### src/rtl/acc_stream_core_if.sv
// acc_stream_core_if: sample, result, length and config bus bundle for acc_stream_core.
// slave modport is the core side, master modport is the driving side.
interface acc_stream_core_if #(
    parameter int unsigned DATA_W = 8,
    parameter int unsigned LEN_W  = 8
);
    logic [DATA_W-1:0] din_value;
    logic              din_en;
    logic              din_rdy;

    logic              dout_en;
    logic [DATA_W-1:0] dout_value;
    logic              dout_rdy;

    logic [LEN_W-1:0]  len_value;
    logic              len_en;
    logic              len_rdy;

    logic [7:0]        cfg_address;
    logic [31:0]       cfg_data_in;
    logic              cfg_op;
    logic              cfg_en;
    logic [31:0]       cfg_data_out;
    logic              cfg_rdy;

    modport slave (
        input  din_value, din_en, dout_en, len_value, len_en,
               cfg_address, cfg_data_in, cfg_op, cfg_en,
        output din_rdy, dout_value, dout_rdy, len_rdy, cfg_data_out, cfg_rdy
    );

    modport master (
        output din_value, din_en, dout_en, len_value, len_en,
               cfg_address, cfg_data_in, cfg_op, cfg_en,
        input  din_rdy, dout_value, dout_rdy, len_rdy, cfg_data_out, cfg_rdy
    );
endinterface

### src/rtl/acc_stream_core.sv
// acc_stream_core: frame accumulator. Takes a frame length, sums that many
// samples (signed/unsigned, wrap/saturate), pushes each frame sum into an
// output FIFO. Registers: CTRL 0x00, STATUS 0x04, FRAMES 0x08.
// Optional macro ACC_OVF_IRQ_EN adds the ovf_irq output and CTRL bit3 mask.
module acc_stream_core #(
    parameter int unsigned DATA_W     = 8,
    parameter int unsigned LEN_W      = 8,
    parameter int unsigned FIFO_DEPTH = 4
) (
    input  logic CLK,
    input  logic RST,
`ifdef ACC_OVF_IRQ_EN
    output logic ovf_irq,
`endif
    acc_stream_core_if.slave bus
);

    localparam int unsigned   PTR_W    = $clog2(FIFO_DEPTH);
    localparam logic [PTR_W:0] FILL_MAX = (PTR_W + 1)'(FIFO_DEPTH);
    localparam logic [PTR_W:0] FILL_ONE = (PTR_W + 1)'(1);
    localparam logic [PTR_W-1:0] PTR_ONE = PTR_W'(1);
    localparam logic [LEN_W-1:0] CNT_ONE = LEN_W'(1);
`ifdef ACC_OVF_IRQ_EN
    localparam logic [3:0]    CTRL_MASK = 4'hF;
`else
    localparam logic [3:0]    CTRL_MASK = 4'h7;
`endif

    typedef enum logic {
        IDLE,
        BUSY
    } state_t;

    state_t            state_q, state_d;

    logic [3:0]        ctrl_q;
    logic              mode_signed_q;
    logic              mode_sat_q;
    logic [DATA_W-1:0] sum_q;
    logic [LEN_W-1:0]  count_q;
    logic              ovf_q;
    logic [31:0]       frames_q;

    logic [DATA_W-1:0] mem_q [FIFO_DEPTH];
    logic [PTR_W-1:0]  wr_ptr_q, rd_ptr_q;
    logic [PTR_W:0]    fill_q;

    logic              fifo_empty, fifo_full;
    logic              len_rdy, din_rdy, busy;
    logic              len_fire, len_load, din_fire, last_fire;
    logic              push, pop;
    logic              cfg_wr;

    logic [DATA_W:0]   sum_ext;
    logic [DATA_W-1:0] add_raw;
    logic [DATA_W-1:0] sum_next;
    logic              add_ovf;
    logic              signed_ovf;

    logic [31:0]       status_word;
    logic [31:0]       cfg_rdata;
    logic              unused_cfg_bits;

    assign fifo_empty = (fill_q == '0);
    assign fifo_full  = (fill_q == FILL_MAX);

    assign len_fire  = bus.len_en & len_rdy;
    assign len_load  = len_fire & (bus.len_value != '0);
    assign din_fire  = bus.din_en & din_rdy;
    assign last_fire = din_fire & (count_q == CNT_ONE);
    assign push      = last_fire;
    assign pop       = bus.dout_en & ~fifo_empty;
    assign cfg_wr    = bus.cfg_en & bus.cfg_op;

    assign unused_cfg_bits = ^bus.cfg_data_in[31:4];

    // State register
    always_ff @(posedge CLK or posedge RST) begin
        if (RST) begin
            state_q <= IDLE;
        end else begin
            state_q <= state_d;
        end
    end

    // Next-state: a non-zero length starts a frame, the last sample ends it
    always_comb begin
        state_d = state_q;
        unique case (state_q)
            IDLE: if (len_load)  state_d = BUSY;
            BUSY: if (last_fire) state_d = IDLE;
            default: state_d = IDLE;
        endcase
    end

    // Handshake outputs; the last sample stalls while the FIFO has no room for its sum
    always_comb begin
        len_rdy = 1'b0;
        din_rdy = 1'b0;
        busy    = 1'b0;
        unique case (state_q)
            IDLE: len_rdy = 1'b1;
            BUSY: begin
                busy    = 1'b1;
                din_rdy = ~ctrl_q[0] & ~((count_q == CNT_ONE) & fifo_full);
            end
            default: ;
        endcase
    end

    // DATA_W+1 bit add with overflow detection and optional clamping
    always_comb begin
        sum_ext    = {1'b0, sum_q} + {1'b0, bus.din_value};
        add_raw    = sum_ext[DATA_W-1:0];
        signed_ovf = (sum_q[DATA_W-1] == bus.din_value[DATA_W-1]) &&
                     (add_raw[DATA_W-1] != sum_q[DATA_W-1]);
        add_ovf    = mode_signed_q ? signed_ovf : sum_ext[DATA_W];
        sum_next   = add_raw;
        if (add_ovf && mode_sat_q) begin
            if (!mode_signed_q) begin
                sum_next = '1;
            end else if (sum_q[DATA_W-1]) begin
                sum_next = {1'b1, {(DATA_W-1){1'b0}}};
            end else begin
                sum_next = {1'b0, {(DATA_W-1){1'b1}}};
            end
        end
    end

    // Frame datapath: load on length, accumulate on each accepted sample
    always_ff @(posedge CLK or posedge RST) begin
        if (RST) begin
            sum_q         <= '0;
            count_q       <= '0;
            mode_signed_q <= 1'b0;
            mode_sat_q    <= 1'b0;
        end else if (len_load) begin
            sum_q         <= '0;
            count_q       <= bus.len_value;
            mode_signed_q <= ctrl_q[1];
            mode_sat_q    <= ctrl_q[2];
        end else if (din_fire) begin
            sum_q   <= sum_next;
            count_q <= count_q - CNT_ONE;
        end
    end

    // Control register and sticky overflow; a new overflow beats a same-cycle clear
    always_ff @(posedge CLK or posedge RST) begin
        if (RST) begin
            ctrl_q <= '0;
            ovf_q  <= 1'b0;
        end else begin
            if (cfg_wr && bus.cfg_address == 8'h00) begin
                ctrl_q <= bus.cfg_data_in[3:0] & CTRL_MASK;
            end
            if (din_fire && add_ovf) begin
                ovf_q <= 1'b1;
            end else if (cfg_wr && bus.cfg_address == 8'h04 && bus.cfg_data_in[1]) begin
                ovf_q <= 1'b0;
            end
        end
    end

    // Completed-frame counter
    always_ff @(posedge CLK or posedge RST) begin
        if (RST) begin
            frames_q <= '0;
        end else if (push) begin
            frames_q <= frames_q + 32'd1;
        end
    end

    // FIFO pointers and occupancy; push and pop together leave the fill unchanged
    always_ff @(posedge CLK or posedge RST) begin
        if (RST) begin
            wr_ptr_q <= '0;
            rd_ptr_q <= '0;
            fill_q   <= '0;
        end else begin
            if (push) wr_ptr_q <= wr_ptr_q + PTR_ONE;
            if (pop)  rd_ptr_q <= rd_ptr_q + PTR_ONE;
            unique case ({push, pop})
                2'b10:   fill_q <= fill_q + FILL_ONE;
                2'b01:   fill_q <= fill_q - FILL_ONE;
                default: fill_q <= fill_q;
            endcase
        end
    end

    // FIFO storage; the final sum is written in the cycle it is computed
    always_ff @(posedge CLK) begin
        if (push) begin
            mem_q[wr_ptr_q] <= sum_next;
        end
    end

`ifdef ACC_OVF_IRQ_EN
    // Masked overflow interrupt, one cycle behind ovf
    always_ff @(posedge CLK or posedge RST) begin
        if (RST) begin
            ovf_irq <= 1'b0;
        end else begin
            ovf_irq <= ovf_q & ctrl_q[3];
        end
    end
`endif

    // Register read mux, combinational from the address
    always_comb begin
        status_word              = '0;
        status_word[0]           = busy;
        status_word[1]           = ovf_q;
        status_word[8 +: LEN_W]  = count_q;
        unique case (bus.cfg_address)
            8'h00:   cfg_rdata = {28'd0, ctrl_q};
            8'h04:   cfg_rdata = status_word;
            8'h08:   cfg_rdata = frames_q;
            default: cfg_rdata = '0;
        endcase
    end

    assign bus.din_rdy      = din_rdy;
    assign bus.len_rdy      = len_rdy;
    assign bus.dout_rdy     = ~fifo_empty;
    assign bus.dout_value   = fifo_empty ? '0 : mem_q[rd_ptr_q];
    assign bus.cfg_data_out = cfg_rdata;
    assign bus.cfg_rdy      = 1'b1;

endmodule

### src/flat_wrapper.sv
// flat-port wrapper written by rule: the top's interface ports become plain ports
module acc_stream_core_flat 
#(
    parameter int unsigned DATA_W     = 8,
    parameter int unsigned LEN_W      = 8,
    parameter int unsigned FIFO_DEPTH = 4
)
  (CLK, RST, bus_din_value, bus_din_en, bus_dout_en, bus_len_value, bus_len_en, bus_cfg_address, bus_cfg_data_in, bus_cfg_op, bus_cfg_en, bus_din_rdy, bus_dout_value, bus_dout_rdy, bus_len_rdy, bus_cfg_data_out, bus_cfg_rdy);
  acc_stream_core_if #(.DATA_W(DATA_W), .LEN_W(LEN_W)) bus_i ();
  input  logic CLK;
  input  logic RST;
  input wire logic [$bits(bus_i.din_value)-1:0] bus_din_value;
  input wire logic [$bits(bus_i.din_en)-1:0] bus_din_en;
  input wire logic [$bits(bus_i.dout_en)-1:0] bus_dout_en;
  input wire logic [$bits(bus_i.len_value)-1:0] bus_len_value;
  input wire logic [$bits(bus_i.len_en)-1:0] bus_len_en;
  input wire logic [$bits(bus_i.cfg_address)-1:0] bus_cfg_address;
  input wire logic [$bits(bus_i.cfg_data_in)-1:0] bus_cfg_data_in;
  input wire logic [$bits(bus_i.cfg_op)-1:0] bus_cfg_op;
  input wire logic [$bits(bus_i.cfg_en)-1:0] bus_cfg_en;
  output wire logic [$bits(bus_i.din_rdy)-1:0] bus_din_rdy;
  output wire logic [$bits(bus_i.dout_value)-1:0] bus_dout_value;
  output wire logic [$bits(bus_i.dout_rdy)-1:0] bus_dout_rdy;
  output wire logic [$bits(bus_i.len_rdy)-1:0] bus_len_rdy;
  output wire logic [$bits(bus_i.cfg_data_out)-1:0] bus_cfg_data_out;
  output wire logic [$bits(bus_i.cfg_rdy)-1:0] bus_cfg_rdy;
  assign bus_i.din_value = bus_din_value;
  assign bus_i.din_en = bus_din_en;
  assign bus_i.dout_en = bus_dout_en;
  assign bus_i.len_value = bus_len_value;
  assign bus_i.len_en = bus_len_en;
  assign bus_i.cfg_address = bus_cfg_address;
  assign bus_i.cfg_data_in = bus_cfg_data_in;
  assign bus_i.cfg_op = bus_cfg_op;
  assign bus_i.cfg_en = bus_cfg_en;
  assign bus_din_rdy = bus_i.din_rdy;
  assign bus_dout_value = bus_i.dout_value;
  assign bus_dout_rdy = bus_i.dout_rdy;
  assign bus_len_rdy = bus_i.len_rdy;
  assign bus_cfg_data_out = bus_i.cfg_data_out;
  assign bus_cfg_rdy = bus_i.cfg_rdy;
  acc_stream_core #(.DATA_W(DATA_W), .LEN_W(LEN_W), .FIFO_DEPTH(FIFO_DEPTH)) u_core (.CLK(CLK), .RST(RST), .bus(bus_i));
endmodule
### config.mk
export PLATFORM = asap7
export DESIGN_NAME = acc_stream_core_flat
export DESIGN_NICKNAME = d
export VERILOG_FILES = /design/src/rtl/acc_stream_core_if.sv /design/src/rtl/acc_stream_core.sv /design/src/flat_wrapper.sv
export SDC_FILE = /design/constraint.sdc
export NUM_CORES = 1
export LEC_CHECK = 0
export BUFFER_PORTS_ARGS = -buffer_cell BUFx2_ASAP7_75t_R
export CORE_ASPECT_RATIO = 1.2
export CORE_MARGIN = 2
export CORE_UTILIZATION = 56
export CORNER = TC
export CTS_CLUSTER_SIZE = 12
export DETAILED_ROUTE_END_ITERATION = 7
export GPL_TIMING_DRIVEN = 0
export PLACE_DENSITY = 0.9
export SETUP_SLACK_MARGIN = 10.0
export SLEW_MARGIN = 15
export SYNTH_ARGS = -nofsm -noshare
export SYNTH_HDL_FRONTEND = slang
export SYNTH_SLANG_ARGS = --single-unit
### constraint.sdc
# times in ps, capacitances in fF
create_clock -name CLK -period 710 [get_ports CLK]
set_clock_uncertainty 5 [all_clocks]
set_input_delay 142 -clock CLK [delete_from_list [all_inputs] [get_ports CLK]]
set_output_delay 142 -clock CLK [all_outputs]
set_load 1 [all_outputs]
# Yosys cells after proc, flatten, opt, wreduce, memory -nomap -nowiden
# Memory sizes are Yosys's and may differ from the RTL's.
# Cells that the tools add are included.
# word_totals
register_bits	62
ram_bits	32
input_bits	63
out_inout_bits	44
elab_cells	72
memories	1
# classes
n_addsub	7
n_eq_ne	8
n_mux	21
bitwise_logic	12
reduce_logical	12
# mem_list
name	depth	word_bits	read_ports	rd_ports_with_merged_regs	wr	line	rtl
u_core.mem_q	4	8	1	0	1	acc_stream_core.sv:44	logic [DATA_W-1:0] mem_q [FIFO_DEPTH];
# ops
cell	n
case mux 32 bit (3 select lines)	1
two-way mux 8 bit	8
adder 32 x 1 -> 32 bit (second input constant)	1
two-way mux 1 bit	10
adder 8 x 8 -> 9 bit	1
AND 1 bit	8
== test 8 x 1 -> 1 bit (second input constant)	1
== test 8 x 3 -> 1 bit (second input constant)	1
== test 8 x 4 -> 1 bit (second input constant)	1
logical NOT 8 bit	1
nonzero test 8 bit	1
subtractor 8 x 1 -> 8 bit (second input constant)	1
logical AND 1 bit	6
case mux 3 bit (2 select lines)	1
nonzero test 2 bit	3
adder 2 x 1 -> 2 bit (second input constant)	2
NOT 1 bit	4
adder 3 x 1 -> 3 bit (second input constant)	1
== test 3 bit (second input constant)	1
logical NOT 3 bit	1
subtractor 3 x 1 -> 3 bit (second input constant)	1
== test 2 x 1 -> 1 bit (second input constant)	1
== test 2 bit (second input constant)	1
case mux 1 bit (2 select lines)	1
2 further kinds	2

# Depth between registers and ports, before layout
# Gate-level depths: netlist of run 1.
# logic_depth
word_depth	9
depth_mapped	11
ltp_nobuf	11

# Worst setup path before layout of run 1
# Ideal clock, no wire load.
# synth_timing
kind	input port to output port
start	input bus_cfg_address[1]
end	output bus_cfg_data_out[10]
arrival_time_ps	317.8
required_ps	563.0
setup_slack_ps	245.2
path_stages	5
n_path_buf	1
cell_sequence	OR4x1 > OR3x1 > OR3x1 > BUFx2 > OAI22x1
# synth_via
elab_chain_cells	2
elab_cells_between_ends	4
classes_between	eq/ne (2); mux (1); reduce/logical (1)
# synth_lines
element	line	rtl
from (decl)	flat_wrapper.sv:17	input wire logic [$bits(bus_i.cfg_address)-1:0] bus_cfg_address;
== test 8 x 4 -> 1 bit (tied with other cells)	acc_stream_core.sv:215	unique case (bus.cfg_address)
case mux 32 bit (3 select lines) *	acc_stream_core.sv:215	
to (decl)	flat_wrapper.sv:25	output wire logic [$bits(bus_i.cfg_data_out)-1:0] bus_cfg_data_out;
# Mark *: on every way between the ends. The rest lies on a longest branch, timed or not.

# Worst setup path in the final report of run 1
# layout_timing
start	input bus_cfg_address[1]
end	output bus_cfg_data_out[11]
# The elaborated chain is that of the path after synthesis.

==> out/metrics.cfg, run 1 <==
[status]
outcome = finished clean

[clock_tree]
clkTransAtPathRegs_ps = 27
cts_setup_buffers = 0
cts_sinks = 94
hold_buffers = 0
cts_resized = 0
cts_buffer_depth = 2
numCtsBuffers = 9
cts_tree = done
clkLatencyLatePin_ps = 67
cts_max_level = 3
cts_root_buffer = BUFx4

[drt]
routed_via_density = 7.18
route.m3.wl_um = 928
wl_m2_um = 524
drc_errors = 0
vias = 6058
drt_pass1_iterations = 4
routed-wl-m4_um = 221
wirelength_mm = 1.72
avgRoutedWirePerCell_um = 2.04
ant_nets = 0
drtIter0Drc = 163

[floorplan]
rows = 48
chipHeight_um = 17.2
pin_count = 107
core_sq_um = 141
start_util_pct = 57.5
die_area_sq_um = 258
fp.dieW_um = 15.0

[setup_path]
cp-end-kind = primary output
critPathKind = input pin to primary output
timing.rr.start = u_core.count_q[6]
worst_path_largest_cell_delay_ps = 48
crit_path_frequent_cell = BUFx2
reg2reg_depth = 8
cp_slowest_cell = OR3x1
critical_path.cell_chain = BUFx2, OR4x1, OR3x1, OR3x1, BUFx2, OAI22x1, BUFx2
critical_path_arrival_ps = 379
critPathLaunchType = input pin
cp.required_ps = 563
crit_fanout = 10
r2r_slack_ps = 241
r2r-end = u_core.frames_q[31]

[placement]
io_buffers = 76
place_congestion = 0.603
hpwl_mm = 1.38
dp.cells = 828
place_ws_ps = 188

[min_path]
hold_class = flop to flop
hold_end = u_core.frames_q[31]
min_path_cells = 1
hp-start = u_core.frames_q[31]

[layout]
antenna_cells = 0
final_core_util_pct = 67.5
fin_cells = 844
nFillCells = 651
regArea_sq_um = 32.8
multi_input_area_sq_um = 43.6
syn_to_final_growth_pct = 17.2
drive_gt1_share_pct = 35.6
fin_nets = 807

[grt]
gr-usage-all-layers_pct = 7.98
gr-usage-m4_pct = 3.40
grt-ovfl-total = 0
gr-usage-m3_pct = 17.7
grt.busiest_layer = M3
grtUsagem2_pct = 15.7
grt_pass1_vias = 5703
grt_first_pass_wirelength_mm = 2.77
grt_max_degree = 25

[timing]
timing.final.crit_share_pct = 74.0
hold_viol_final = 0
setup_viol = 0
tightest_slew_ps = 82.2
setup_ws_ps = 184
finalSetupTns_ps = 0
max_freq_mhz = 1900
period_minus_slack_ps = 526
maxSlewHeadroom_pct = 74.3
slew_violations = 0
rsz0062_at_grt = false

[logic_synthesis]
synth_top_area_share_pct = 28.9
ys_types = 36
ys_ff_latch = 94
ys_seq_area_share_pct = 40.4
postSynthAreaPerCell_sq_um = 0.137
synthTopCellsByArea = DFFASRHQNx1 (29%), DFFHQNx1 (11%), NOR2x1 (6.3%)
yosysWarnings = 1
synthCells = 592
yosys.area.top_type = DFFASRHQNx1
syn_area_sq_um = 81.4

[pwr]
pwr_density_cell_nw_per_um2 = 4540
ir_drop_uv = 3280
p_leak_uw = 0.0836
total_power_uw = 433

[flow_run]
cap_violations = 0

[placed cells by master (no fill, tap or decap), types with 8 or more instances in the layout]
cell type / count
XNOR2x2: 20
AND2x2: 26
OAI21x1: 8
OAI22x1: 8
BUFx2: 104
OR4x1: 10
OR3x1: 24
BUFx4: 9
OR2x2: 10
TIEHIx1: 63
AOI21x1: 8
NAND2x1: 37
OA21x2: 23
DFFASRHQNx1: 62
AND3x1: 14
XOR2x2: 23
OA211x2: 26
INVx1: 62
OR5x1: 13
NOR2x1: 59
AO21x1: 54
DFFHQNx1: 32
[per-layer routing]
layer | share of wire [%] | vias to the layer above
M1 | - | 2272
M2 | 30 | 3297
M3 | 54 | 430
M4 | 13 | 59
M5 | 2.5 | 0
M6 | 0 | 0
M7 | 0 | -
[synth_stat cells]
master	number
INVx1	63
DFFASRHQNx1	62
NOR2x1	59
AO21x1	54
NAND2x1	37
DFFHQNx1	32
BUFx2	27
AND2x2	26
OA211x2	26
OR3x1	24
OA21x2	23
XOR2x2	23
XNOR2x2	20
AND3x1	14
OR5x1	13
OR2x2	10
OR4x1	10
AOI21x1	8
OAI21x1	8
OAI22x1	8
AO221x1	6
AO22x1	6
AND4x1	5
AO32x1	5
MAJx2	4
AND5x1	3
AO211x2	3
OA31x2	3
BUFx3	2
OA22x2	2
AO222x2	1
FAx1	1
NAND3x1	1
OA33x2	1
TIEHIx1	1
XNOR2x1	1
[area by class of cell]
cell class | instances | share of cell area [%]
Tie cell | 63 | 2.89
Multi-Input combinational cell | 405 | 45.7
Timing Repair Buffer | 78 | 6.48
Buffer | 29 | 2.25
Clock inverter | 3 | 0.260
Tap cell | 96 | 2.93
Clock buffer | 13 | 2.17
Sequential cell | 94 | 34.4
Inverter | 63 | 2.90
[stage by stage]
step                area (sq um)  hold slack [ps]
finish                      95.4             56.9
global route                95.4             59.0
detailed placement          93.1             57.2
CTS                         95.4             57.4
floorplan                   84.1             53.8
global placement            92.4             56.1
[worst max-delay path by stage]
stage	startpoint	endpoint	slack, ps	cells past startpoint
5_1_grt	bus_cfg_address[1]	bus_cfg_data_out[11]	178	7
2_1_floorplan	bus_cfg_address[1]	bus_cfg_data_out[10]	245	5
3_3_place_gp	bus_cfg_address[1]	bus_cfg_data_out[8]	192	7
3_5_place_dp	bus_cfg_address[1]	bus_cfg_data_out[11]	188	7
6_report	bus_cfg_address[1]	bus_cfg_data_out[11]	184	7
4_1_cts	bus_cfg_address[1]	bus_cfg_data_out[11]	187	7
[worst max-delay path: cells and delay by family]
kind,cells,cell delay [ps]
buffers and inverters,3,82
AND/OR/NAND/NOR,3,127
AO/OA/AOI/OAI,1,23
[kinds of logic after synthesis]
logic type      after synthesis  share of synthesized area, %
compound gates              154                          21.3
xor+xnor                     44                          8.69
fa+ha+maj                     5                         0.896
buf+inv                      92                          6.02
flops                        94                          40.4
other cells                   1                        0.0538
simple gates                202                          22.7
[power breakdown]
| group | internal (uW) | switching [uW] |
|---|---|---|
| logic | 77.0 | 72.4 |
| registers | 155 | 14.0 |
| clock network | 60.1 | 54.7 |
[registers in the layout, summed over array words and instances, names as in the netlist, 2 cells and up]
| name | cells |
|---|---|
| u_core.mem_q | 32 |
| u_core.fill_q | 3 |
| u_core.count_q | 8 |
| u_core.sum_q | 8 |
| u_core.wr_ptr_q | 2 |
| u_core.frames_q | 32 |
| u_core.ctrl_q | 3 |
| u_core.rd_ptr_q | 2 |
(Power assumes the default switching activity.)
==> run 2: changes to the inputs <==
ABC_AREA = 1   (was unset)
CORE_UTILIZATION = 53   (was 56)
PLACE_DENSITY = 0.88   (was 0.9)
clock period = 470 ps   (was 710 ps; I/O delays follow)
==> run 2 against run 1 <==
- clock power is 31% higher
- sequential share of layout area fell by 4.2 points
- critical path depth unchanged
- hold slack got worse by 26 ps
- register-to-register slack worse by 150 ps
- area after synthesis up 17%
- die area grew 17%
- via count rose by 10%
- utilization down 4.9 points
- non-clock buffer count is 1 higher
- critical path type is now flop to primary output
- largest power group is now combinational logic
==> out/metrics.cfg, run 2 <==
[status]
outcome = finished clean

[logic_synthesis]
postSynthAreaPerCell_sq_um = 0.132
synth_top_area_share_pct = 24.8
syn_area_sq_um = 94.8
synth_most_common_cell = INVx1
ys_ff_latch = 94
yosys.area.top_type = DFFASRHQNx1
async_flop_share_pct = 66.0
synth_flop_cell = DFFASRHQNx1
synth_common_cells = INVx1 (88), AO21x1 (71), DFFASRHQNx1 (62), NAND2x1 (54), OAI21x1 (53)
ys_seq_area_share_pct = 34.6
synthTopCellsByArea = DFFASRHQNx1 (25%), DFFHQNx1 (9.8%), XOR2x2 (7.4%)
synthCells = 717
ys_types = 42
yosysWarnings = 1

[drt]
ant_nets = 0
routed_via_density = 6.82
drc_errors = 0
drt_pass1_iterations = 4
wirelength_mm = 1.91
vias = 6679
drtIter0Drc = 167
avgRoutedWirePerCell_um = 1.95

[floorplan]
chipHeight_um = 18.7
pin_count = 107
core_sq_um = 174
rows = 53
start_util_pct = 54.5
fp.dieW_um = 16.2
die_area_sq_um = 302

[setup_path]
worst_path_largest_cell_delay_ps = 57
critPathLaunchType = flop
critical_path.cell_chain = BUFx2, INVx1, BUFx2, AO21x1, AO21x1, AOI21x1, BUFx2
cp-end-kind = primary output
crit_fanout = 10
reg2reg_depth = 12
crit_path_frequent_cell = BUFx2
worst-path-stages = 7
cp_slowest_cell = DFFASRHQNx1
cp.required_ps = 371
critPathTopFamily = buffers and inverters
critical_path_arrival_ps = 322
crit_buf_inv = 4
critPathKind = flop to primary output

[clock_tree]
cts_buffer_depth = 2
clkLatencyLatePin_ps = 67
clkTransAtPathRegs_ps = 27
cts_setup_buffers = 0
cts_max_level = 3
cts_sinks = 94
numCtsBuffers = 9
hold_buffers = 0
cts_tree = done
cts_resized = 0
cts_root_buffer = BUFx4

[timing]
finalSetupTns_ps = 0
maxSlewHeadroom_pct = 66.2
hold_viol_final = 0
max_freq_mhz = 2370
tightest_slew_ps = 108
slew_violations = 0
setup_viol = 0
rsz0062_at_grt = false
period_minus_slack_ps = 421
holdWs_ps = 31.3
timing.final.crit_share_pct = 89.7

[layout]
antenna_cells = 0
layout_commonest_cell = BUFx2
drive_gt1_share_pct = 32.3
fin_cells = 979
nFillCells = 891
fin_nets = 932
final_core_util_pct = 62.5
syn_to_final_growth_pct = 14.7
mostFrequentLayoutCells = BUFx2 (91), INVx1 (89), AO21x1 (71)
largestRegisters = u_core.frames_q x32, u_core.mem_q x32

[grt]
grt_first_pass_wirelength_mm = 3.09
grt-ovfl-total = 0
grt_pass1_vias = 6221
grt_max_degree = 28
gr-usage-all-layers_pct = 7.79

[pwr]
switchingPower_uw = 279
seqPwrFrac_pct = 35.2
ir_drop_uv = 2120
p_comb_share_pct = 43.3
switching_share_pct = 39.6
p_leak_uw = 0.0914
total_power_uw = 705
pwr-share-clk_pct = 21.5
internal_power_uw = 426
pwr_density_cell_nw_per_um2 = 6480

[placement]
hpwl_mm = 1.51
io_buffers = 76
dp.cells = 963
place_congestion = 0.566

[min_path]
hold_class = input pin to async pin

[flow_run]
cap_violations = 0

run 2: changes by cell type in the layout (fill, tap and decap cells not counted), moves of 14 or more:
| cell | before | now |
|---|---|---|
| AOI21x1 | 8 | 31 |
| AND2x2 | 26 | 44 |
| OAI21x1 | 8 | 53 |
| XNOR2x2 | 20 | 5 |
| NAND2x1 | 37 | 54 |
| NAND2x2 | 0 | 30 |
| OA211x2 | 26 | 0 |
| AO21x1 | 54 | 71 |
| OR3x1 | 24 | 6 |
| XOR2x2 | 23 | 44 |
| OA21x2 | 23 | 9 |
| INVx1 | 62 | 89 |
run 2: final timing paths:
check                              startpoint            endpoint  slack, ps
max in group asynchronous                 RST  u_core.frames_q[4]        331
setup reg to reg              u_core.sum_q[1]  u_core.mem_q[3][3]         89
min in group CLK           bus_cfg_data_in[0]    u_core.ctrl_q[0]         43
hold reg to reg                  u_core.ovf_q        u_core.ovf_q         51
hold / removal                            RST     u_core.sum_q[3]         31
setup / recovery           u_core.rd_ptr_q[1]   bus_dout_value[6]         49
run 2: routing by layer:
layer  routed length, um  GRT usage, %  up-vias  share of wire [%]
M7                     0             0        -                  0
M6                     0             0        0                  0
M5                    54          1.97        0                2.8
M4                   203          2.45       60                 11
M3                  1030          17.5      368                 54
M2                   625          15.7     3687                 33
M1                     -             -     2564                  -
run 2: area by class of cell:
| cell class | instances | area (sq um) | area share (%) |
|---|---|---|---|
| multi-input cells | 498 | 54.8 | 50.4 |
| flip-flops and latches | 94 | 32.8 | 30.2 |
| repair buffers | 78 | 6.18 | 5.69 |
| inverters | 94 | 4.24 | 3.90 |
| well taps | 106 | 3.09 | 2.84 |
| plain buffers | 30 | 2.93 | 2.70 |
| tie cells | 63 | 2.76 | 2.53 |
| clock buffers | 12 | 1.66 | 1.53 |
| clock inverters | 4 | 0.233 | 0.215 |
run 2: through the flow:
step	worst slack (ps)	cell area, sq um
2_1_floorplan	96.7	97.5
3_3_place_gp	48.7	106
3_5_place_dp	46.7	107
4_1_cts	48.5	109
5_1_grt	35.2	109
6_report	48.6	109
run 2: power by group through the flow:
stage	registers, uW	logic [uW]	clock network (uW)
floorplan	252	248	0
global placement	255	300	0
detailed placement	254	306	0
CTS	248	306	151
global route	249	319	158
finish	248	305	151
run 2: cell families (layout without fill, tap and decap cells):
family	Yosys count	after routing	share of synthesized area, %
and+or+nand+nor	259	259	27.5
AOI/OAI and AO/OA	187	187	21.4
buffers and inverters	124	218	7.55
DFF	94	94	34.6
xor gates and xnor gates	51	51	8.66
adders and majority gates	1	1	0.215
other	1	63	0.0461
